$ cat src/rtl/ahb_apb_bridge_param.sv
// AHB-Lite to APB bridge with a parameterised slave count and bus widths.
// The bridge decodes an address window starting at BASE_ADDR into NUM_SLV equal slave windows.
// It supports APB wait states through Pready.
// Pslverr, unmapped addresses and a Pready timeout are all reported as a two-cycle AHB ERROR.
module ahb_apb_bridge_param #(
  parameter int                ADDR_W    = 32,
  parameter int                DATA_W    = 32,
  parameter int                NUM_SLV   = 3,
  parameter logic [ADDR_W-1:0] BASE_ADDR = ADDR_W'(32'h8000_0000),
  parameter int                SLV_SHIFT = 10,
  parameter int                TIMEOUT   = 256
) (
  input  logic              Hclk,
  input  logic              Hresetn,
  input  logic              Hwrite,
  input  logic              Hreadyin,
  input  logic [1:0]        Htrans,
  input  logic [ADDR_W-1:0] Haddr,
  input  logic [DATA_W-1:0] Hwdata,
  output logic              Hreadyout,
  output logic [1:0]        Hresp,
  output logic [DATA_W-1:0] Hrdata,
  output logic [NUM_SLV-1:0] Pselx,
  output logic              Penable,
  output logic              Pwrite,
  output logic [ADDR_W-1:0] Paddr,
  output logic [DATA_W-1:0] Pwdata,
  input  logic [DATA_W-1:0] Prdata,
  input  logic              Pready,
  input  logic              Pslverr
);

  localparam int IDX_W = (NUM_SLV > 1) ? $clog2(NUM_SLV) : 1;
  localparam int CNT_W = (TIMEOUT > 0) ? $clog2(TIMEOUT + 1) : 1;
  localparam logic [ADDR_W:0]  REGION  = (ADDR_W + 1)'(NUM_SLV) << SLV_SHIFT;
  localparam logic [CNT_W-1:0] TO_LAST = (TIMEOUT > 0) ? CNT_W'(TIMEOUT - 1) : '0;

  typedef enum logic [2:0] {IDLE, WDATA, SETUP, ACCESS, ERR1, ERR2} state_t;

  state_t            state, next_state, acc_state;
  logic              accept, take, mapped;
  logic [ADDR_W-1:0] offset, addr_q;
  logic [IDX_W-1:0]  idx_q;
  logic [CNT_W-1:0]  cnt;
  logic              htrans_unused;

  assign htrans_unused = Htrans[0];
  assign accept = Htrans[1] && Hreadyin;
  assign offset = Haddr - BASE_ADDR;
  assign mapped = (Haddr >= BASE_ADDR) && ({1'b0, offset} < REGION);
  assign Hrdata = Prdata;

  // Next-state decode plus the AHB response for the current state
  always_comb begin
    next_state = state;
    Hreadyout  = 1'b1;
    Hresp      = 2'b00;
    take       = 1'b0;
    if (!mapped)
      acc_state = ERR1;
    else if (Hwrite)
      acc_state = WDATA;
    else
      acc_state = SETUP;
    case (state)
      IDLE: begin
        if (accept) begin
          take       = 1'b1;
          next_state = acc_state;
        end
      end
      WDATA: begin
        Hreadyout  = 1'b0;
        next_state = SETUP;
      end
      SETUP: begin
        Hreadyout  = 1'b0;
        next_state = ACCESS;
      end
      ACCESS: begin
        Hreadyout = Pready && !Pslverr;
        if (Pready && !Pslverr) begin
          if (accept) begin
            take       = 1'b1;
            next_state = acc_state;
          end else begin
            next_state = IDLE;
          end
        end else if (Pready) begin
          next_state = ERR1;
        end else if ((TIMEOUT > 0) && (cnt == TO_LAST)) begin
          next_state = ERR1;
        end
      end
      ERR1: begin
        Hreadyout  = 1'b0;
        Hresp      = 2'b01;
        next_state = ERR2;
      end
      ERR2: begin
        Hresp = 2'b01;
        if (accept) begin
          take       = 1'b1;
          next_state = acc_state;
        end else begin
          next_state = IDLE;
        end
      end
      default: next_state = IDLE;
    endcase
  end

  // APB select and enable follow the state, so reset or an error drops them at once
  always_comb begin
    Pselx   = '0;
    Penable = 1'b0;
    if (state == SETUP || state == ACCESS)
      Pselx = NUM_SLV'(1) << idx_q;
    if (state == ACCESS)
      Penable = 1'b1;
  end

  // State register
  always_ff @(posedge Hclk or negedge Hresetn) begin
    if (!Hresetn)
      state <= IDLE;
    else
      state <= next_state;
  end

  // Address and slave index captured when a transfer is accepted
  always_ff @(posedge Hclk or negedge Hresetn) begin
    if (!Hresetn) begin
      addr_q <= '0;
      idx_q  <= '0;
    end else if (take) begin
      addr_q <= Haddr;
      if (mapped)
        idx_q <= offset[SLV_SHIFT +: IDX_W];
    end
  end

  // APB address, direction and write data, loaded on entry to SETUP and held otherwise
  always_ff @(posedge Hclk or negedge Hresetn) begin
    if (!Hresetn) begin
      Paddr  <= '0;
      Pwrite <= 1'b0;
      Pwdata <= '0;
    end else if (state == WDATA) begin
      Paddr  <= addr_q;
      Pwrite <= 1'b1;
      Pwdata <= Hwdata;
    end else if (take && next_state == SETUP) begin
      Paddr  <= Haddr;
      Pwrite <= 1'b0;
    end
  end

  // Pready timeout counter, cleared on entry to SETUP
  always_ff @(posedge Hclk or negedge Hresetn) begin
    if (!Hresetn)
      cnt <= '0;
    else if (next_state == SETUP)
      cnt <= '0;
    else if (state == ACCESS && !Pready)
      cnt <= cnt + CNT_W'(1);
  end

endmodule

$ cat config.mk
export PLATFORM = ihp-sg13g2
export DESIGN_NAME = ahb_apb_bridge_param
export DESIGN_NICKNAME = d
export VERILOG_FILES = /design/src/rtl/ahb_apb_bridge_param.sv
export SDC_FILE = /design/constraint.sdc
export NUM_CORES = 1
export LEC_CHECK = 0
export ABC_AREA = 1
export BUFFER_PORTS_ARGS = -buffer_cell sg13g2_buf_2
export CAP_MARGIN = 20
export CORE_MARGIN = 18
export CORE_UTILIZATION = 50
export DETAILED_ROUTE_END_ITERATION = 8
export PLACE_DENSITY = 0.82
export SYNTH_ARGS = -nofsm -noshare
export SYNTH_HDL_FRONTEND = slang
export SYNTH_SLANG_ARGS = --single-unit
export TNS_END_PERCENT = 1
$ cat constraint.sdc
create_clock -name Hclk -period 1.27 [get_ports Hclk]
set_clock_uncertainty 0.1 [all_clocks]
set_input_delay 0.127 -clock Hclk [delete_from_list [all_inputs] [get_ports Hclk]]
set_output_delay 0.127 -clock Hclk [all_outputs]
set_load 0.005 [all_outputs]
* Yosys cells after proc, flatten, opt, wreduce, memory -nomap -nowiden
Index checks and enable logic that the tools add are counted.
** Storage, ports and cells
- Register bits :: 111
- Input bits :: 104
- Output and inout port bits :: 104
- Word-level logic and storage cells :: 55
** Operators by class
- Add/sub/neg operators :: 2
- Magnitude comparators :: 2
- Equal/unequal tests :: 7
- Shift operators :: 1
- Muxes and demuxes :: 21
- Reduce and logical (&&, ||, !) cells :: 15
** Operator list (number)
- $mux 32 :: 2
- $ge 32x32->1 const B :: 1
- $lt 32x12->1 const B :: 1
- $sub 32x32->32 const B :: 1
- $mux 3 :: 7
- $mux 9 :: 2
- $pmux 3 s6 :: 1
- $add 9x1->9 const B :: 1
- $eq 3x2->1 const B :: 3
- $eq 9x8->1 const B :: 1
- $eq 3x3->1 const B :: 2
- $mux 1 :: 6
- $logic_and 1x1->1 :: 5
- $pmux 1 s2 :: 2
- $reduce_bool 2->1 :: 2
- $reduce_or 2->1 :: 2
- $eq 3x1->1 const B :: 1
- $logic_not 3->1 :: 1
- $reduce_or 3->1 :: 1
- $shl 1x2->3 const A :: 1
- $logic_not 1->1 :: 2
- $mux 2 :: 1
- $reduce_and 2->1 :: 1
- $logic_or 1x1->1 :: 1

* Logic depth before layout (Yosys ltp)
Gate-level depths: netlist of run 1.
- Depth in word-level cells :: 11
- Gate-level depth with buffers :: 12

* Least setup slack after synthesis of run 1
OpenSTA, ideal clock, no wires.
- Path type :: register to register
- From :: register state[2]
- To :: register Paddr[7]
- Setup time :: 0.119 ns
- Arrival time :: 0.906 ns
- Required time :: 1.051 ns
- Path slack :: 0.145 ns
- Cell stages (with the launch flop) :: 12
- Buffers on the path :: 2
- Clock period less this slack :: 1.125 ns
- Path through :: dfrbpq_1 -> inv_4 -> nand3_1 -> nor2b_2 -> nor3_1 -> nor2_2 -> nand2_1 -> buf_4 -> nand2_2 -> buf_8 -> nand2_2 -> nand2_1
** Between the ends
- Word-level cells in the longest chain between the ends :: 7
- Elaborated cells on any way between the ends :: 17
- Classes of those cells :: 6 x eq/ne; 7 x mux; 4 x reduce/logical
** Ends and longest elaborated chain
- start, declared :: RTL line 40 : state_t state, next_state, acc_state;
- start signal, assigned :: RTL line 128 : state <= next_state;
- $mux 3 :: RTL line 91 : end else if ((TIMEOUT > 0) && (cnt == TO_LAST)) begin
- $mux 3 :: RTL line 89 : end else if (Pready) begin
- $mux 3 :: RTL line 82 : if (Pready && !Pslverr) begin
- $pmux 3 s6 :: RTL line 65 : case (state)
- $eq 3x2->1 :: RTL line 153 : end else if (take && next_state == SETUP) begin
- $logic_and 1x1->1 :: RTL line 153
- $reduce_bool 2->1 (no source line)
- end signal, assigned :: RTL line 150 : Paddr <= addr_q;
- end signal, assigned :: RTL line 154 : Paddr <= Haddr;
- end, declared :: RTL line 26 : output logic [ADDR_W-1:0] Paddr,
Several ways; a longest one is shown, not always the timed one.
A chain may end at the register's enable or synchronous reset.

* Worst setup path after layout of run 1
- From :: input port Pready
- To :: register idx_q[1]
** Between the ends
- Word-level cells in the longest chain between the ends :: 4
** Ends and longest elaborated chain
- start, declared :: RTL line 29 : input logic Pready,
- $logic_and 1x1->1 :: RTL line 82
- $mux 1 :: RTL line 82
- $pmux 1 s2 :: RTL line 65
- $reduce_and 2->1 (no source line)
- end signal, assigned :: RTL line 139 : idx_q <= offset[SLV_SHIFT +: IDX_W];
- end, declared :: RTL line 43 : logic [IDX_W-1:0] idx_q;
Every way passes these cells.

==> run metrics, run 1 <==
Worst slew margin 0.9014; Critical Path AT 1390 ps; CTS tree built; period utilization 1.002; insertion delay to the later sink of the worst-skew pair 340 ps; Buf/Inv on CP 5; FF+latch count, synth 111; max-fanout violation count 1; number of global-route vias before repair approximately 4500; DRT Wirelength 20480 um; TNS Setup -2.851 ps; Multi-input gate area slightly above 3000 um^2; GPL Wtd Cong 0.5404; Worst Setup End Kind flip-flop; CP max FO 7; Placed Instance Area between 10000 and 15000 um^2; first-pass GRT wire length 31170 um; routed len/inst 26.45 um; root buffer cell buf_4; worst setup path startpoint Pready; port bufs 141; failing checks max-fanout violations, negative setup slack; H-tree depth 4; Placement Rows 35; top cell type's share of synthesized area 0.5905; Post-Layout Cell Count 774; Post-Synthesis Cells 516; average cell area after synthesis 17.85 um^2; delay-heaviest family, CP buffers and inverters; CP cell instances dlygate4sd3_1 -> buf_2 -> inv_1 -> nor2_1 -> nor2b_2 -> nor3_2 -> nor2_2 -> buf_4 -> buf_2 -> nand2_1 -> nand2_1 -> nand2_1; total grt overflow 0; syn_nets 620; Tot Pwr 0.01269 W; diodes inserted 0; Tmin final 1272 ps; area of the die 29480 um^2; crit path max-delay cell type dlygate4sd3_1; Startpoint Class input port; Final Instance Area 12460 um^2; cell area after synthesis between 9000 and 10000 um^2; top_reg_cell synth dfrbpq_1; RSZ-0062 raised after global routing yes; Worst Hold Class input port to flip-flop; Metal2 wire length 11330 um; Die X roughly 170 um; Final Hold Fails 0; CP Data Required Time 1390 ps; Slew @ Worst Pin 247.3 ps; Final WS setup -2.410 ps; TAP cells 0; max-cap violation count 0; WL Metal3 8404 um; Hold Path Origin Htrans[1]; Final setup viols 2; post-DP HPWL 14670 um; TritonCTS buffer count 17; post-layout net count 879; Finished Core Util 0.6960; Starting Density 0.5142; synth cell count leaders 111 x dfrbpq_1, 110 x nand2_1, 46 x nand3_1, 45 x mux2_1, 44 x buf_1; status complete, but fails checks; Metal4 routed WL 724 um; area leader, netlist dfrbpq_1; CP max stage delay 350 ps; Vias per Instance 5.716; origin of the critical flop-to-flop path state[2]; top-count cell post-synth dfrbpq_1; first-pass iteration count of the detailed router 4; gr usage total 0.09366; fmax just under 800 MHz; Fillers 774; placed insts 686; synth-to-layout area growth 35.37%; pin count of the biggest net entering global routing 17; Core ar. 17910 um^2; Starting DRT DRC Count ~220; worst IR drop on VDD around 11 mV; number of remaining DRC errors 0; Ports ~210; Leakage about 450 nW; routed vias 4424; Setup CP Type input port to flip-flop; Ys Warns 1; Die Y between 150 and 200 um; Crit path top cell by count nand2_1; initial antenna violation count 0; Pwr Density 1018 nW/um^2; FF/Latch Area 5443 um^2; clk buf depth 2; clock tree sinks 111; Reg clk slew, reported paths 40 ps; post-synthesis sequential area ratio 0.5905; Final Max Slew Viols 0; share of cells above drive strength 1 0.3036; Netlist cell types 27; Antenna Violating Nets Remaining 0; synth top area cells dfrbpq_1 59%, mux2_1 8.9%, nand2_1 8.7%, nand3_1 4.5%, buf_1 3.5%
## cell families (layout without fill, tap and decap cells)
group,count (synthesis),count (layout),synth area share
AOI/OAI and AO/OA,38,38,0.03783
xor gates and xnor gates,4,4,0.006305
buffers and inverters,95,353,0.07941
DFF,111,111,0.5905
muxes,45,45,0.08867
other,1,1,0.0007882
and+or+nand+nor,222,222,0.1965
## final timing paths
check | to | cells after the start | slack, ps
setup / recovery | idx_q[1] | 12 | -2
hold / removal | state[0] | 6 | 70
setup reg to reg | idx_q[1] | 10 | 40
hold reg to reg | Paddr[18] | 2 | 190
max in group asynchronous | Pwdata[10] | 5 | 220
min in group asynchronous | addr_q[13] | 2 | 330
## layer usage
| metal | track usage | up-vias | part of all wire |
|---|---|---|---|
| Metal5 | 0 | - | 0.00059 |
| Metal1 | - | 2250 | - |
| Metal4 | 0.003869 | 2 | 0.035 |
| Metal3 | 0.1325 | 143 | 0.41 |
| Metal2 | 0.2522 | 2029 | 0.55 |
## area by class of cell
type	count	share of cell area
Tie cell	1	0.0005822
Sequential cell	111	0.4367
Clock buffer	17	0.03144
Timing Repair Buffer	297	0.2648
Multi-Input combinational cell	309	0.2485
Clock inverter	1	0.0004367
Inverter	38	0.01761
## layout by cell type (no fill, tap or decap), drive strengths merged
cell	count
dfrbpq	111
dlygate4sd3	67
and3	2
a21o	1
nor4	2
xnor2	3
nand2b	2
nor2b	3
nor3	12
xor2	1
nor2	30
nand2	122
nand3	46
inv	39
nand4	1
o21ai	34
a21oi	3
tielo	1
buf	247
mux2	45
and2	2
## power by group
group / total (W) / switching, W / internal [W]
Combinational: 0.00357 / 0.00158 / 0.00199
Sequential: 0.00738 / 0.000530 / 0.00685
Clock: 0.00175 / 0.000794 / 0.000953
Total: 0.0127 / 0.00290 / 0.00979
## through the flow
| step | setup slack, ps | hold WS [ps] |
|---|---|---|
| final | -2.410 | 70.36 |
| after global routing | -61.97 | 70.42 |
| after CTS | -24.63 | 39.11 |
| after detailed placement | -142.9 | 154.0 |
| after global placement | -40.30 | 154.0 |
| after floorplan | 144.9 | 124.0 |
## worst register-to-register path: cells and delay by family (launching register included)
family / cells / stage delay [ps]
buffers and inverters: 3 / 300
DFF: 1 / 200
and+or+nand+nor: 7 / 530
## repair_timing
| action | in CTS | in global routing |
|---|---|---|
| hold buffers | 67 | 0 |
| pin swaps | 1 | 4 |
| gates cloned | 0 | 0 |
| endpoints found under the hold margin | 84 | 0 |
| endpoints found under the setup margin | 59 | 85 |
| resized for setup | 11 | 29 |
| setup buffers | 0 | 3 |
## flip-flops by register name (all words and copies together) (netlist names)
register  flops
Paddr        32
Pwdata       32
addr_q       32
cnt           9
state         3
idx_q         2
Pwrite        1
No activity file was read; power rests on OpenSTA's default activity.
==> run 2: changes to the inputs <==
--- a/config.mk
+++ b/config.mk
@@ -9,9 +9,10 @@
 export BUFFER_PORTS_ARGS = -buffer_cell sg13g2_buf_2
 export CAP_MARGIN = 20
 export CORE_MARGIN = 18
-export CORE_UTILIZATION = 50
+export CORE_UTILIZATION = 51
+export CTS_BUF_LIST = sg13g2_buf_4 sg13g2_buf_8
 export DETAILED_ROUTE_END_ITERATION = 8
-export PLACE_DENSITY = 0.82
+export PLACE_DENSITY = 0.83
 export SYNTH_ARGS = -nofsm -noshare
 export SYNTH_HDL_FRONTEND = slang
 export SYNTH_SLANG_ARGS = --single-unit
==> run 2 against run 1 <==
Largest cell class unchanged. Die area is 1.5% lower. Critical path type is now flip-flop to flip-flop. Worst hold slack got worse by 52 ps. First-iteration DRC count up 8.6%. The run ends with max-fanout violations unresolved. Global-route usage grew 0.065 points. Non-clock buffer count rose by 2. Cell area is 0.58% higher. Clock-buffer cell count unchanged. Largest power group unchanged. Maximum frequency grew 1.2%.
==> run metrics, run 2 (same netlist as run 1, synthesis figures left out) <==
Vias per Instance 5.684; Setup CP Type flip-flop to flip-flop; port bufs 141; R2R depth 10; Starting DRT DRC Count 240; pin count of the biggest net entering global routing 17; Final Instance Area 12540 um^2; Placement Rows 35; Final Max Slew Viols 0; gr usage total 0.09431; clk buf depth 2; share of cells above drive strength 1 0.2951; commonest cells after routing, fill and taps aside 151 x buf_2, 108 x dfrbpq_1, 101 x nand2_1, 67 x dlygate4sd3_1, 60 x buf_1; fmax 795.1 MHz; initial antenna violation count 0; CTS tree built; Slew @ Worst Pin about 230 ps; TAP cells 0; Final Hold Fails 0; Finished Core Util 0.7076; Starting Density 0.5197; Reg clk slew, reported paths 40 ps; Worst slew margin 0.9069; RSZ-0062 raised after global routing yes; Ports ~210; Tmin final 1258 ps; max-fanout violation count 1; CP Data Required Time 1380 ps; GPL Wtd Cong 0.5370; area of the die 29030 um^2; routed vias about 4400; hold depth 5; number of remaining DRC errors 0; period utilization 0.9903; Pwr Density 1004 nW/um^2; Placed Instance Area 10760 um^2; number of global-route vias before repair 4508; Startpoint Class flip-flop; post-DP HPWL 14700 um; CP max FO 7; worst IR drop on VDD roughly 21 mV; worst hold margin 18.28 ps; Top Registers Paddr: 32 flops, Pwdata: 32 flops, addr_q: 32 flops; status complete, but fails checks; CP cell instances inv_4 -> nand3_1 -> nor2b_2 -> nor3_2 -> nor2_2 -> nand2_2 -> nand2_2 -> buf_8 -> nand2_2 -> nand2_1; first-pass iteration count of the detailed router 4; failing checks max-fanout violations; Worst Setup End Kind flip-flop; most common cell after layout, fill and taps aside buf_2; synth-to-layout area growth 36.16%; Worst Hold Class input port to flip-flop; routed len/inst 26.40 um; TritonCTS buffer count 17; max-cap violation count 0; Critical Path AT 1370 ps; Final setup viols 0; crit path max-delay cell type dfrbpq_2; CP max stage delay 210 ps; total grt overflow 0; Antenna Violating Nets Remaining 0; Crit path top cell by count nand2_2; Die Y 170.4 um; DRT Wirelength 20490 um; Die X 170.4 um; root buffer cell buf_4; diodes inserted 0; Core ar. 17720 um^2; clock tree sinks 111; first-pass GRT wire length 30730 um; post-layout net count 881; insertion delay to the later sink of the worst-skew pair 330 ps; Leakage 444.3 nW; H-tree depth 4
-- run 2: cell types whose count changed in the layout (fill, tap and decap cells not counted), sizes merged --
cell,before,now
buf,247,249
-- run 2: power breakdown --
group	switching (W)	total (W)	internal, W
registers	0.000525	0.00737	0.00685
logic	0.00157	0.00348	0.00192
clock network	0.000778	0.00173	0.000953
-- run 2: metrics by stage --
| stage | instances | setup TNS [ps] | power (W) | setup WS, ps |
|---|---|---|---|---|
| finish | 776 | 0 | 0.01259 | 12.32 |
| global route | 776 | -1758 | 0.01322 | -88.52 |
| CTS | 772 | 0 | 0.01247 | 1.002 |
| detailed placement | 686 | -2199 | 0.01057 | -86.37 |
| global placement | 686 | -516.8 | 0.01041 | -31.35 |
| floorplan | 516 | 0 | 0.009031 | 144.9 |
-- run 2: final timing paths --
path                                 start   endpoint  slack [ps]
worst max-delay path              state[2]  Paddr[10]          10
worst min-delay path                Pready   state[2]          20
worst max register to register    state[2]  Paddr[10]          10
worst min register to register  addr_q[26]  Paddr[26]         190
max in group asynchronous          Hresetn     cnt[4]         300
min in group asynchronous          Hresetn  Paddr[21]         300
-- run 2: cell type report --
| class | count | area, um^2 |
|---|---|---|
| tie | 1 | 7.258 |
| fill | 729 | 5180 |
| clock inverter | 1 | 5.443 |
| inverter | 38 | 223.2 |
| sequential | 111 | 5443 |
| clock buffer | 17 | 391.9 |
| timing repair buffer | 299 | 3362 |
| multi-input combinational | 309 | 3104 |
-- run 2: per-layer routing --
| metal | wire length [um] | up-vias | share of wire | track usage |
|---|---|---|---|---|
| Metal4 | 968 | 2 | 0.047 | 0.006465 |
| Metal3 | 8545 | 139 | 0.42 | 0.1414 |
| Metal2 | 10970 | 2018 | 0.54 | 0.2417 |
| Metal1 | - | 2252 | - | - |
| Metal5 | 4 | - | 0.00020 | 0 |
-- run 2: repair_timing --
| item | 4_1_cts | 5_1_grt |
|---|---|---|
| endpoints found under the hold margin | 78 | 1 |
| hold buffers | 66 | 1 |
| pin swaps | 1 | 6 |
| resized for setup | 14 | 32 |
| setup buffers | 2 | 3 |
| setup endpoints to repair | 46 | 86 |
-- run 2: worst max-delay path, delay by kind of cell (launching register included) --
family        cells  cell delay [ps]
buf+inv           2              160
flops             1              210
simple gates      8              660
